## src/rtl/seq_program_runner_if.sv

```systemverilog
// Bundle between the program runner and whoever feeds it: host program/start
// controls, the sequencer status inputs and the runner's status outputs.
interface seq_program_runner_if #(
    parameter int DEPTH = 16,
    parameter int CMD_W = 8
);
    localparam int AW = $clog2(DEPTH);

    logic             prog_wr_en_i;
    logic [AW-1:0]    prog_addr_i;
    logic [CMD_W-1:0] prog_data_i;
    logic [AW:0]      prog_len_i;
    logic             start_i;
    logic             abort_i;
    logic             seq_busy_i;
    logic [7:0]       seq_repeat_cnt_i;
    logic             seq_eof_i;
    logic [CMD_W-1:0] cmd_id_o;
    logic             run_busy_o;
    logic             run_done_o;
    logic             run_error_o;
    logic [AW-1:0]    step_idx_o;
    logic [7:0]       repeat_idx_o;

    // Host / sequencer side
    modport master (
        output prog_wr_en_i, prog_addr_i, prog_data_i, prog_len_i,
               start_i, abort_i, seq_busy_i, seq_repeat_cnt_i, seq_eof_i,
        input  cmd_id_o, run_busy_o, run_done_o, run_error_o,
               step_idx_o, repeat_idx_o
    );

    // Runner side
    modport slave (
        input  prog_wr_en_i, prog_addr_i, prog_data_i, prog_len_i,
               start_i, abort_i, seq_busy_i, seq_repeat_cnt_i, seq_eof_i,
        output cmd_id_o, run_busy_o, run_done_o, run_error_o,
               step_idx_o, repeat_idx_o
    );
endinterface

```

## src/rtl/seq_program_runner.sv

```systemverilog
// Program runner: steps through a host-loaded list of command IDs, issuing
// each one to the sequencer for a single cycle, repeating it as many times as
// the sequencer reports, and ending on end-of-program, sequencer EOF, issue
// timeout or abort. All status outputs come straight from registers.
module seq_program_runner #(
    parameter int               DEPTH    = 16,
    parameter int               CMD_W    = 8,
    parameter logic [CMD_W-1:0] IDLE_CMD = 8'h00,
    parameter int               TO_CYC   = 1023,
    parameter int               AW       = $clog2(DEPTH)
) (
    input  logic                  clk,
    input  logic                  reset_n,
    seq_program_runner_if.slave   bus
);

    localparam int            TOW     = $clog2(TO_CYC + 1);
    localparam logic [TOW-1:0] TO_LAST = TOW'(TO_CYC);
    localparam logic [AW:0]   LEN_ONE = {{AW{1'b0}}, 1'b1};
    localparam logic [AW:0]   LEN_ZERO = {(AW+1){1'b0}};

    typedef enum logic [2:0] {
        RUN_IDLE  = 3'd0,
        ISSUE     = 3'd1,
        WAIT_BUSY = 3'd2,
        WAIT_DONE = 3'd3,
        FINISH    = 3'd4
    } state_e;

    state_e           state_q, state_d;
    logic [AW:0]      len_q, len_d;
    logic [AW-1:0]    step_q, step_d;
    logic [7:0]       rep_q, rep_d;
    logic [7:0]       rep_total_q, rep_total_d;
    logic             eof_q, eof_d;
    logic [TOW-1:0]   to_cnt_q, to_cnt_d;
    logic [CMD_W-1:0] cmd_q, cmd_d;
    logic             busy_q, busy_d;
    logic             done_q, done_d;
    logic             err_q, err_d;

    // Program storage is deliberately not reset so it survives a mid-run reset
    logic [CMD_W-1:0] prog_mem [DEPTH];

    // Host writes land only while no run is in progress
    always_ff @(posedge clk) begin
        if (bus.prog_wr_en_i && !busy_q) begin
            prog_mem[bus.prog_addr_i] <= bus.prog_data_i;
        end
    end

    // State and status registers
    always_ff @(posedge clk or negedge reset_n) begin
        if (!reset_n) begin
            state_q     <= RUN_IDLE;
            len_q       <= LEN_ZERO;
            step_q      <= {AW{1'b0}};
            rep_q       <= 8'd0;
            rep_total_q <= 8'd0;
            eof_q       <= 1'b0;
            to_cnt_q    <= {TOW{1'b0}};
            cmd_q       <= IDLE_CMD;
            busy_q      <= 1'b0;
            done_q      <= 1'b0;
            err_q       <= 1'b0;
        end else begin
            state_q     <= state_d;
            len_q       <= len_d;
            step_q      <= step_d;
            rep_q       <= rep_d;
            rep_total_q <= rep_total_d;
            eof_q       <= eof_d;
            to_cnt_q    <= to_cnt_d;
            cmd_q       <= cmd_d;
            busy_q      <= busy_d;
            done_q      <= done_d;
            err_q       <= err_d;
        end
    end

    // Next-state logic; abort overrides everything once a run is active
    always_comb begin
        state_d     = state_q;
        len_d       = len_q;
        step_d      = step_q;
        rep_d       = rep_q;
        rep_total_d = rep_total_q;
        eof_d       = eof_q;
        to_cnt_d    = to_cnt_q;
        cmd_d       = IDLE_CMD;
        err_d       = err_q;

        case (state_q)
            RUN_IDLE: begin
                if (bus.start_i) begin
                    err_d  = 1'b0;
                    step_d = {AW{1'b0}};
                    rep_d  = 8'd0;
                    if (bus.prog_len_i == LEN_ZERO) begin
                        state_d = FINISH;
                    end else begin
                        len_d   = bus.prog_len_i;
                        state_d = ISSUE;
                    end
                end else begin
                    state_d = RUN_IDLE;
                end
            end
            ISSUE: begin
                // Hold off until the sequencer has finished the previous command
                if (!bus.seq_busy_i) begin
                    cmd_d    = prog_mem[step_q];
                    to_cnt_d = {TOW{1'b0}};
                    state_d  = WAIT_BUSY;
                end else begin
                    state_d = ISSUE;
                end
            end
            WAIT_BUSY: begin
                if (bus.seq_busy_i) begin
                    // Repeat total is fixed by the first iteration of a step
                    if (rep_q == 8'd0) begin
                        rep_total_d = (bus.seq_repeat_cnt_i == 8'd0) ? 8'd1
                                                                     : bus.seq_repeat_cnt_i;
                    end else begin
                        rep_total_d = rep_total_q;
                    end
                    eof_d   = bus.seq_eof_i;
                    state_d = WAIT_DONE;
                end else if (to_cnt_q == TO_LAST) begin
                    err_d   = 1'b1;
                    state_d = RUN_IDLE;
                end else begin
                    to_cnt_d = to_cnt_q + {{(TOW-1){1'b0}}, 1'b1};
                end
            end
            WAIT_DONE: begin
                if (!bus.seq_busy_i) begin
                    if (({1'b0, rep_q} + 9'd1) < {1'b0, rep_total_q}) begin
                        rep_d   = rep_q + 8'd1;
                        state_d = ISSUE;
                    end else if (eof_q) begin
                        state_d = FINISH;
                    end else if (({1'b0, step_q} + LEN_ONE) == len_q) begin
                        state_d = FINISH;
                    end else begin
                        step_d  = step_q + {{(AW-1){1'b0}}, 1'b1};
                        rep_d   = 8'd0;
                        state_d = ISSUE;
                    end
                end else begin
                    state_d = WAIT_DONE;
                end
            end
            FINISH: begin
                state_d = RUN_IDLE;
            end
            default: begin
                state_d = RUN_IDLE;
            end
        endcase

        if ((state_q != RUN_IDLE) && bus.abort_i) begin
            state_d = RUN_IDLE;
            err_d   = 1'b1;
            cmd_d   = IDLE_CMD;
        end else begin
            err_d = err_d;
        end

        busy_d = (state_d != RUN_IDLE);
        done_d = (state_d == FINISH);
    end

    assign bus.cmd_id_o     = cmd_q;
    assign bus.run_busy_o   = busy_q;
    assign bus.run_done_o   = done_q;
    assign bus.run_error_o  = err_q;
    assign bus.step_idx_o   = step_q;
    assign bus.repeat_idx_o = rep_q;

endmodule
```

## src/flat_wrapper.sv

```systemverilog
// flat-port wrapper written by rule: the top's interface ports become plain ports
module seq_program_runner_flat 
#(
    parameter int               DEPTH    = 16,
    parameter int               CMD_W    = 8,
    parameter logic [CMD_W-1:0] IDLE_CMD = 8'h00,
    parameter int               TO_CYC   = 1023,
    parameter int               AW       = $clog2(DEPTH)
)
  (clk, reset_n, bus_prog_wr_en_i, bus_prog_addr_i, bus_prog_data_i, bus_prog_len_i, bus_start_i, bus_abort_i, bus_seq_busy_i, bus_seq_repeat_cnt_i, bus_seq_eof_i, bus_cmd_id_o, bus_run_busy_o, bus_run_done_o, bus_run_error_o, bus_step_idx_o, bus_repeat_idx_o);
  seq_program_runner_if #(.DEPTH(DEPTH), .CMD_W(CMD_W)) bus_i ();
  input  logic clk;
  input  logic reset_n;
  input wire logic [$bits(bus_i.prog_wr_en_i)-1:0] bus_prog_wr_en_i;
  input wire logic [$bits(bus_i.prog_addr_i)-1:0] bus_prog_addr_i;
  input wire logic [$bits(bus_i.prog_data_i)-1:0] bus_prog_data_i;
  input wire logic [$bits(bus_i.prog_len_i)-1:0] bus_prog_len_i;
  input wire logic [$bits(bus_i.start_i)-1:0] bus_start_i;
  input wire logic [$bits(bus_i.abort_i)-1:0] bus_abort_i;
  input wire logic [$bits(bus_i.seq_busy_i)-1:0] bus_seq_busy_i;
  input wire logic [$bits(bus_i.seq_repeat_cnt_i)-1:0] bus_seq_repeat_cnt_i;
  input wire logic [$bits(bus_i.seq_eof_i)-1:0] bus_seq_eof_i;
  output wire logic [$bits(bus_i.cmd_id_o)-1:0] bus_cmd_id_o;
  output wire logic [$bits(bus_i.run_busy_o)-1:0] bus_run_busy_o;
  output wire logic [$bits(bus_i.run_done_o)-1:0] bus_run_done_o;
  output wire logic [$bits(bus_i.run_error_o)-1:0] bus_run_error_o;
  output wire logic [$bits(bus_i.step_idx_o)-1:0] bus_step_idx_o;
  output wire logic [$bits(bus_i.repeat_idx_o)-1:0] bus_repeat_idx_o;
  assign bus_i.prog_wr_en_i = bus_prog_wr_en_i;
  assign bus_i.prog_addr_i = bus_prog_addr_i;
  assign bus_i.prog_data_i = bus_prog_data_i;
  assign bus_i.prog_len_i = bus_prog_len_i;
  assign bus_i.start_i = bus_start_i;
  assign bus_i.abort_i = bus_abort_i;
  assign bus_i.seq_busy_i = bus_seq_busy_i;
  assign bus_i.seq_repeat_cnt_i = bus_seq_repeat_cnt_i;
  assign bus_i.seq_eof_i = bus_seq_eof_i;
  assign bus_cmd_id_o = bus_i.cmd_id_o;
  assign bus_run_busy_o = bus_i.run_busy_o;
  assign bus_run_done_o = bus_i.run_done_o;
  assign bus_run_error_o = bus_i.run_error_o;
  assign bus_step_idx_o = bus_i.step_idx_o;
  assign bus_repeat_idx_o = bus_i.repeat_idx_o;
  seq_program_runner #(.DEPTH(DEPTH), .CMD_W(CMD_W), .IDLE_CMD(IDLE_CMD), .TO_CYC(TO_CYC), .AW(AW)) u_core (.clk(clk), .reset_n(reset_n), .bus(bus_i));
endmodule
```

## config.mk

```make
export PLATFORM = asap7
export DESIGN_NAME = seq_program_runner_flat
export DESIGN_NICKNAME = d
export VERILOG_FILES = /design/src/rtl/seq_program_runner_if.sv /design/src/rtl/seq_program_runner.sv /design/src/flat_wrapper.sv
export SDC_FILE = /design/constraint.sdc
export NUM_CORES = 1
export LEC_CHECK = 0
export BUFFER_PORTS_ARGS = -buffer_cell BUFx2_ASAP7_75t_R
export CORE_ASPECT_RATIO = 0.5
export CORE_UTILIZATION = 30
export CORNER = WC
export CTS_CLUSTER_DIAMETER = 30
export DETAILED_ROUTE_END_ITERATION = 7
export PLACE_DENSITY = 0.58
export SETUP_SLACK_MARGIN = 10.0
export SKIP_CTS_REPAIR_TIMING = 1
export SLEW_MARGIN = 15
export SYNTH_ARGS = -nofsm -noshare
export SYNTH_HDL_FRONTEND = slang
export SYNTH_SLANG_ARGS = --single-unit
```

## constraint.sdc

```tcl
# times in ps, capacitances in fF
create_clock -name clk -period 880 [get_ports clk]
set_clock_uncertainty 20 [all_clocks]
set_input_delay 176 -clock clk [delete_from_list [all_inputs] [get_ports clk]]
set_output_delay 176 -clock clk [all_outputs]
set_load 2 [all_outputs]
```

=== After elaboration in Yosys (flattened, before gate mapping) ===
Memories as Yosys holds them, arrays and structs flattened.
Cells that the tools add are included.
Widths: inputs -> output; s select.

* Bitwise operators: 1
* Reductions and logical operators: 19
* $add $sub $neg: 5
* $lt $le $gt $ge: 1
* Muxes and demuxes: 38
* Equality and inequality tests: 19

{| class="wikitable"
|+ Operators with widths
! operator !! count
|-
| $mux 8 || 9
|-
| $mux 10 || 3
|-
| $mux 3 || 9
|-
| $mux 4 || 5
|-
| $pmux 10 s2 || 1
|-
| $logic_not 8->1 || 2
|-
| $ne 2x2->1 const B || 8
|-
| $pmux 8 s2 || 1
|-
| $pmux 3 s4 || 1
|-
| $add 10x1->10 const B || 1
|-
| $eq 10x10->1 const B || 1
|-
| $add 8x1->9 const B || 1
|-
| $lt 9x8->1 || 1
|-
| $ne 3x2->1 const B || 3
|-
| $reduce_bool 3->1 || 3
|-
| $add 8x1->8 const B || 1
|-
| $pmux 4 s2 || 1
|-
| $reduce_and 4->1 || 2
|-
| $eq 3x2->1 const B || 2
|-
| $mux 1 || 6
|-
| $reduce_and 3->1 || 2
|-
| $reduce_and 6->1 || 1
|-
| $add 4x1->5 const B || 1
|-
| $eq 5x5->1 || 1
|-
| 15 further kinds || 17
|}

* Output and inout bits: 23
* RAM bits: 128
* Word-level logic and storage cells: 95
* Memories kept: 1
* Register bits after elaboration: 50

{| class="wikitable"
|+ Memory list
! name !! depth !! bits a word !! rd ports !! clocked after Yosys merged registers in !! write ports !! line !! text
|-
| u_core.prog_mem || 16 || 8 || 1 || 0 || 1 || seq_program_runner.sv:43 || <nowiki>logic [CMD_W-1:0] prog_mem [DEPTH];</nowiki>
|}

=== Logic depth before layout (Yosys ltp) ===
* Depth in word-level cells: 9
* Depth in mapped cells: 10

=== Worst setup path after synthesis ===
No wires, ideal clock.

* Kind: reg2reg
* Start: reg u_core.rep_q[2], in the netlist u_core.bus.repeat_idx_o[2]
* End: reg u_core.rep_q[3], in the netlist u_core.bus.repeat_idx_o[3]
* Setup time: 33.0 ps
* Buffers on the path: 2
* Cell stages (with the launch flop): 10
* Path slack: 263.1 ps
* Data arrival time: 563.9 ps
* Period minus slack after synthesis: 616.9 ps
* Cell sequence: DFFASRHQNx1 > BUFx6f > OR5x1 > OR3x1 > XNOR2x1 > AO222x2 > OAI21x1 > AO21x2 > AO32x1 > BUFx3

* Word-level cells in the longest chain between the ends: 5
* Elaborated cells on any way between the ends: 9

{| class="wikitable"
|+ Ends and longest elaborated chain
! item !! line !! text
|-
| start, declared || seq_program_runner.sv:33 || <nowiki>logic [7:0] rep_q, rep_d;</nowiki>
|-
| start signal, assigned || seq_program_runner.sv:70 || <nowiki>rep_q <= rep_d;</nowiki>
|-
| $add 8x1->9 || seq_program_runner.sv:139 || <nowiki>if (({1'b0, rep_q} + 9'd1) < {1'b0, rep_total_q}) begin</nowiki>
|-
| $lt 9x8->1 || seq_program_runner.sv:139 ||
|-
| $mux 8 || seq_program_runner.sv:139 ||
|-
| $mux 8 || seq_program_runner.sv:138 || <nowiki>if (!bus.seq_busy_i) begin</nowiki>
|-
| $pmux 8 s2 || seq_program_runner.sv:93 || <nowiki>case (state_q)</nowiki>
|}

Several ways; a longest one is shown, not always the timed one. The select of a mux whose other input is x is not followed.
A chain may end at the register's enable or synchronous reset.

=== Worst setup path in the final report ===
* Start: reg u_core.rep_q[1], in the netlist u_core.bus.repeat_idx_o[1]
* End: reg u_core.step_q[3], in the netlist u_core.bus.step_idx_o[3]

* Word-level cells in the longest chain between the ends: 4

{| class="wikitable"
|+ Ends and longest elaborated chain
! item !! line !! text
|-
| $add 8x1->9 || seq_program_runner.sv:139 ||
|-
| $lt 9x8->1 || seq_program_runner.sv:139 ||
|-
| $ne 2x2->1 (no source line) || n/a ||
|-
| $reduce_and 6->1 (no source line) || n/a ||
|-
| end signal, assigned || seq_program_runner.sv:57 || <nowiki>step_q <= {AW{1'b0}};</nowiki>
|-
| end signal, assigned || seq_program_runner.sv:69 || <nowiki>step_q <= step_d;</nowiki>
|-
| end, declared || seq_program_runner.sv:32 || <nowiki>logic [AW-1:0] step_q, step_d;</nowiki>
|}

Every way passes these cells.

==> out/summary.txt <==
WHS -> 52.39 ps
Total Wirelength -> 2738 um
hpwl dp -> 1828 um
CTS tree -> built
Hold/Removal Path Class -> in -> async
pwr dens -> 6133 nW/um^2
core footprint -> 429.9 sq um
largest net degree at the start of global routing -> 105
Cell variety after synth -> 39
Mapped Cells -> 1028
Vias -> 8992
crit path DAT -> 728 ps
Residual DRC -> 0
slack of the worst reg-to-reg path -> 220 ps
clk buf depth -> 2
Global Route Usage Sum -> 6.344%
I/O Pins -> 55
endpoint class of the critical path -> flop
status -> complete, no violations
Synth area leaders -> DFFHQNx1, DFFASRHQNx1, NAND2x1
fin. max-slew vios -> 0
Starting Density -> 30.44%
dpl ws -> 219.5 ps
Max-Cap Viols -> 0
setup violators final -> 0
ys flop type -> DFFHQNx1
worst setup margin -> 219.6 ps
via/cell ratio -> 7.317
overall power -> 0.0008858 W
Final Hold Fails -> 0
fin nets -> 1112
Root Driver -> BUFx8
reg2reg end -> u_core.bus.step_idx_o[3]$_DFFE_PN0P_
number of global-route vias before repair -> 8207
clock sink total -> 177
Port-buffer cells -> 54
non-filler cells, final -> 1229
FF-to-FF path depth -> 7
Req. time, crit path -> 948 ps
Period minus WS final -> 660.4 ps
number of buffers created by CTS -> 17
Critical Path Fanout Max -> 11
Iteration-0 DRC Markers -> 223
unrepaired setup endpoints after global routing -> false
critical path class -> reg -> reg
global-route wire length before repair -> 4273 um
H-tree levels -> 4
cell leakage power -> 1595 nW
period utilization -> 75.04%
Setup TNS Final -> 0 ps
die height -> 16.77 um
reg2reg start -> u_core.bus.repeat_idx_o[1]$_DFFE_PN0P_
Ys Warns -> 1
routed len/inst -> 2.228 um
number of fill cells -> 1998
# diodes -> 0
Die Area -> 528.7 sq um
number of nets with antenna violations after routing -> 0
clk slew on worst S/H paths -> 23 ps
max_slew headroom -> 26.71%
startpoint types -> flop
GP Congestion -> 0.5493
synthesized area -> 130.8 sq um
leading area contributor after synthesis -> DFFHQNx1
max frequency -> 1514 MHz
post-synthesis sequential area ratio -> 42.72%
global route overflow -> 0
post-synth top area share -> 28.53%
Cells after DPL -> 1195
FF+latch count, synth -> 177
Area growth, synth to finish -> 10.40%
Peak VDD IR -> 1857 uV
worst slew pin tran -> 234.5 ps
cell row count -> 54
Die Width -> 31.53 um
DR pass1 iterations -> 4
fraction of registers with async set/reset -> 27.68%
Clk Latency, worst-skew pair -> 117 ps
share of layout cells above drive strength 1 -> 26.35%
Synth Area per Inst -> 0.1273 sq um
flip-flops by register name, summed over array words and instances (netlist names):
register,cells
u_core.bus.run_done_o,1
u_core.bus.run_error_o,1
u_core.bus.repeat_idx_o,8
u_core.to_cnt_q,10
u_core.bus.step_idx_o,4
u_core.bus.cmd_id_o,8
u_core.prog_mem,128
u_core.rep_total_q,8
u_core.bus.run_busy_o,1
u_core.state_q,2
u_core.eof_q,1
u_core.len_q,5
synth_stat cells, types with 2 or more instances:
cell and count:
DFFHQNx1 128, NAND2x1 123, INVx1 115, AO21x1 111, OA21x2 85, NOR2x1 74, BUFx2 72, OA211x2 67
OR3x1 54, DFFASRHQNx1 49, AND3x1 38, AND2x2 22, OAI21x1 12, AO22x1 10, AND4x1 9, OR4x1 8
AOI21x1 7, OR2x2 6, AO32x1 5, BUFx3 4, AO211x2 3, OR5x1 3, XNOR2x2 3, AND5x1 2
AOI22x1 2, BUFx6f 2, XNOR2x1 2
cell usage in the layout, fill, tap and decap left out, types with 2 or more instances in the layout:
cell	Yosys	final
AOI22x1	2	2
BUFx2	72	61
BUFx10	0	2
OR3x1	54	54
INVx1	115	115
AO21x1	111	111
INVx3	0	2
BUFx24	0	3
AND5x1	2	2
DFFASRHQNx1	49	49
AO22x1	10	10
AO32x1	5	5
NAND2x1	123	123
CKINVDCx6p67	0	2
NOR2x1	74	74
INVx5	0	2
AND4x1	9	9
DFFHQNx1	128	128
TIEHIx1	1	49
AND3x1	38	38
XNOR2x1	2	2
AND2x2	22	22
XNOR2x2	3	3
OA21x2	85	85
BUFx16f	0	16
INVx6	0	3
OAI21x1	12	12
OR4x1	8	8
OR5x1	3	3
OR2x2	6	6
AO211x2	3	3
OA211x2	67	67
AOI21x1	7	7
power breakdown:
| group | leakage [nW] | internal (W) | switching [W] | total (W) |
|---|---|---|---|---|
| combinational | 927 | 0.000173 | 0.000117 | 0.000291 |
| clock | 155 | 0.000126 | 0.0000847 | 0.000211 |
| sequential | 513 | 0.000322 | 0.0000619 | 0.000384 |
| total | 1600 | 0.000621 | 0.000263 | 0.000886 |
through the flow:
stage / cell area (sq um) / util, %
2_1_floorplan: 132.9 / -
3_3_place_gp: 135.6 / 31.53
3_5_place_dp: 135.6 / 31.53
4_1_cts: 143.6 / 33.40
5_1_grt: 144.4 / 33.60
6_report: 144.4 / 33.60
layout make-up:
class	count	area [sq um]	area share, %
clock buffer	22	6.299	4.361
clock inverter	10	1.720	1.191
inverter	115	5.030	3.482
multi-input combinational	657	63.98	44.29
sequential	177	55.90	38.70
tap	136	3.966	2.746
tie	49	2.143	1.484
timing repair buffer	63	5.409	3.745
cell families after synthesis:
group                      after synthesis  share of synthesized area, %
AOI/OAI and AO/OA                      309                         24.84
xor gates and xnor gates                 6                        0.7577
adders and majority gates                1                        0.1003
buffers and inverters                  193                         8.346
DFF                                    177                         42.72
other                                    1                       0.03343
and+or+nand+nor                        341                         23.20
critical path, cell delays in order, from the launching register on:
cell and delay [ps]:
DFFASRHQNx1 136, OR5x1 110, OR3x1 70, XNOR2x1 39
AO222x2 64, OAI21x1 69, AND5x1 81, AO211x2 39
worst max-delay path by stage:
stage / slack (ps) / depth (start not counted) / startpoint / to
floorplan: 263 / 9 / u_core.bus.repeat_idx_o[2]$_DFFE_PN0P_ / u_core.bus.repeat_idx_o[3]$_DFFE_PN0P_
global placement: 230 / 7 / u_core.bus.repeat_idx_o[1]$_DFFE_PN0P_ / u_core.bus.step_idx_o[3]$_DFFE_PN0P_
detailed placement: 220 / 7 / u_core.bus.repeat_idx_o[1]$_DFFE_PN0P_ / u_core.bus.step_idx_o[3]$_DFFE_PN0P_
CTS: 219 / 2 / u_core.bus.step_idx_o[3]$_DFFE_PN0P_ / bus_step_idx_o[3]
global route: 201 / 8 / u_core.bus.repeat_idx_o[1]$_DFFE_PN0P_ / u_core.bus.step_idx_o[3]$_DFFE_PN0P_
finish: 220 / 7 / u_core.bus.repeat_idx_o[1]$_DFFE_PN0P_ / u_core.bus.step_idx_o[3]$_DFFE_PN0P_
routing by layer:
layer  track usage (%)  vias up  wire (um)
M5               1.655        2         80
M7                   0        -          0
M3               13.54      361       1425
M4               1.566       84        147
M1                   -     3505          -
M2               13.99     5040       1085
M6                   0        0          0
Power figures use the tool's default switching activity.
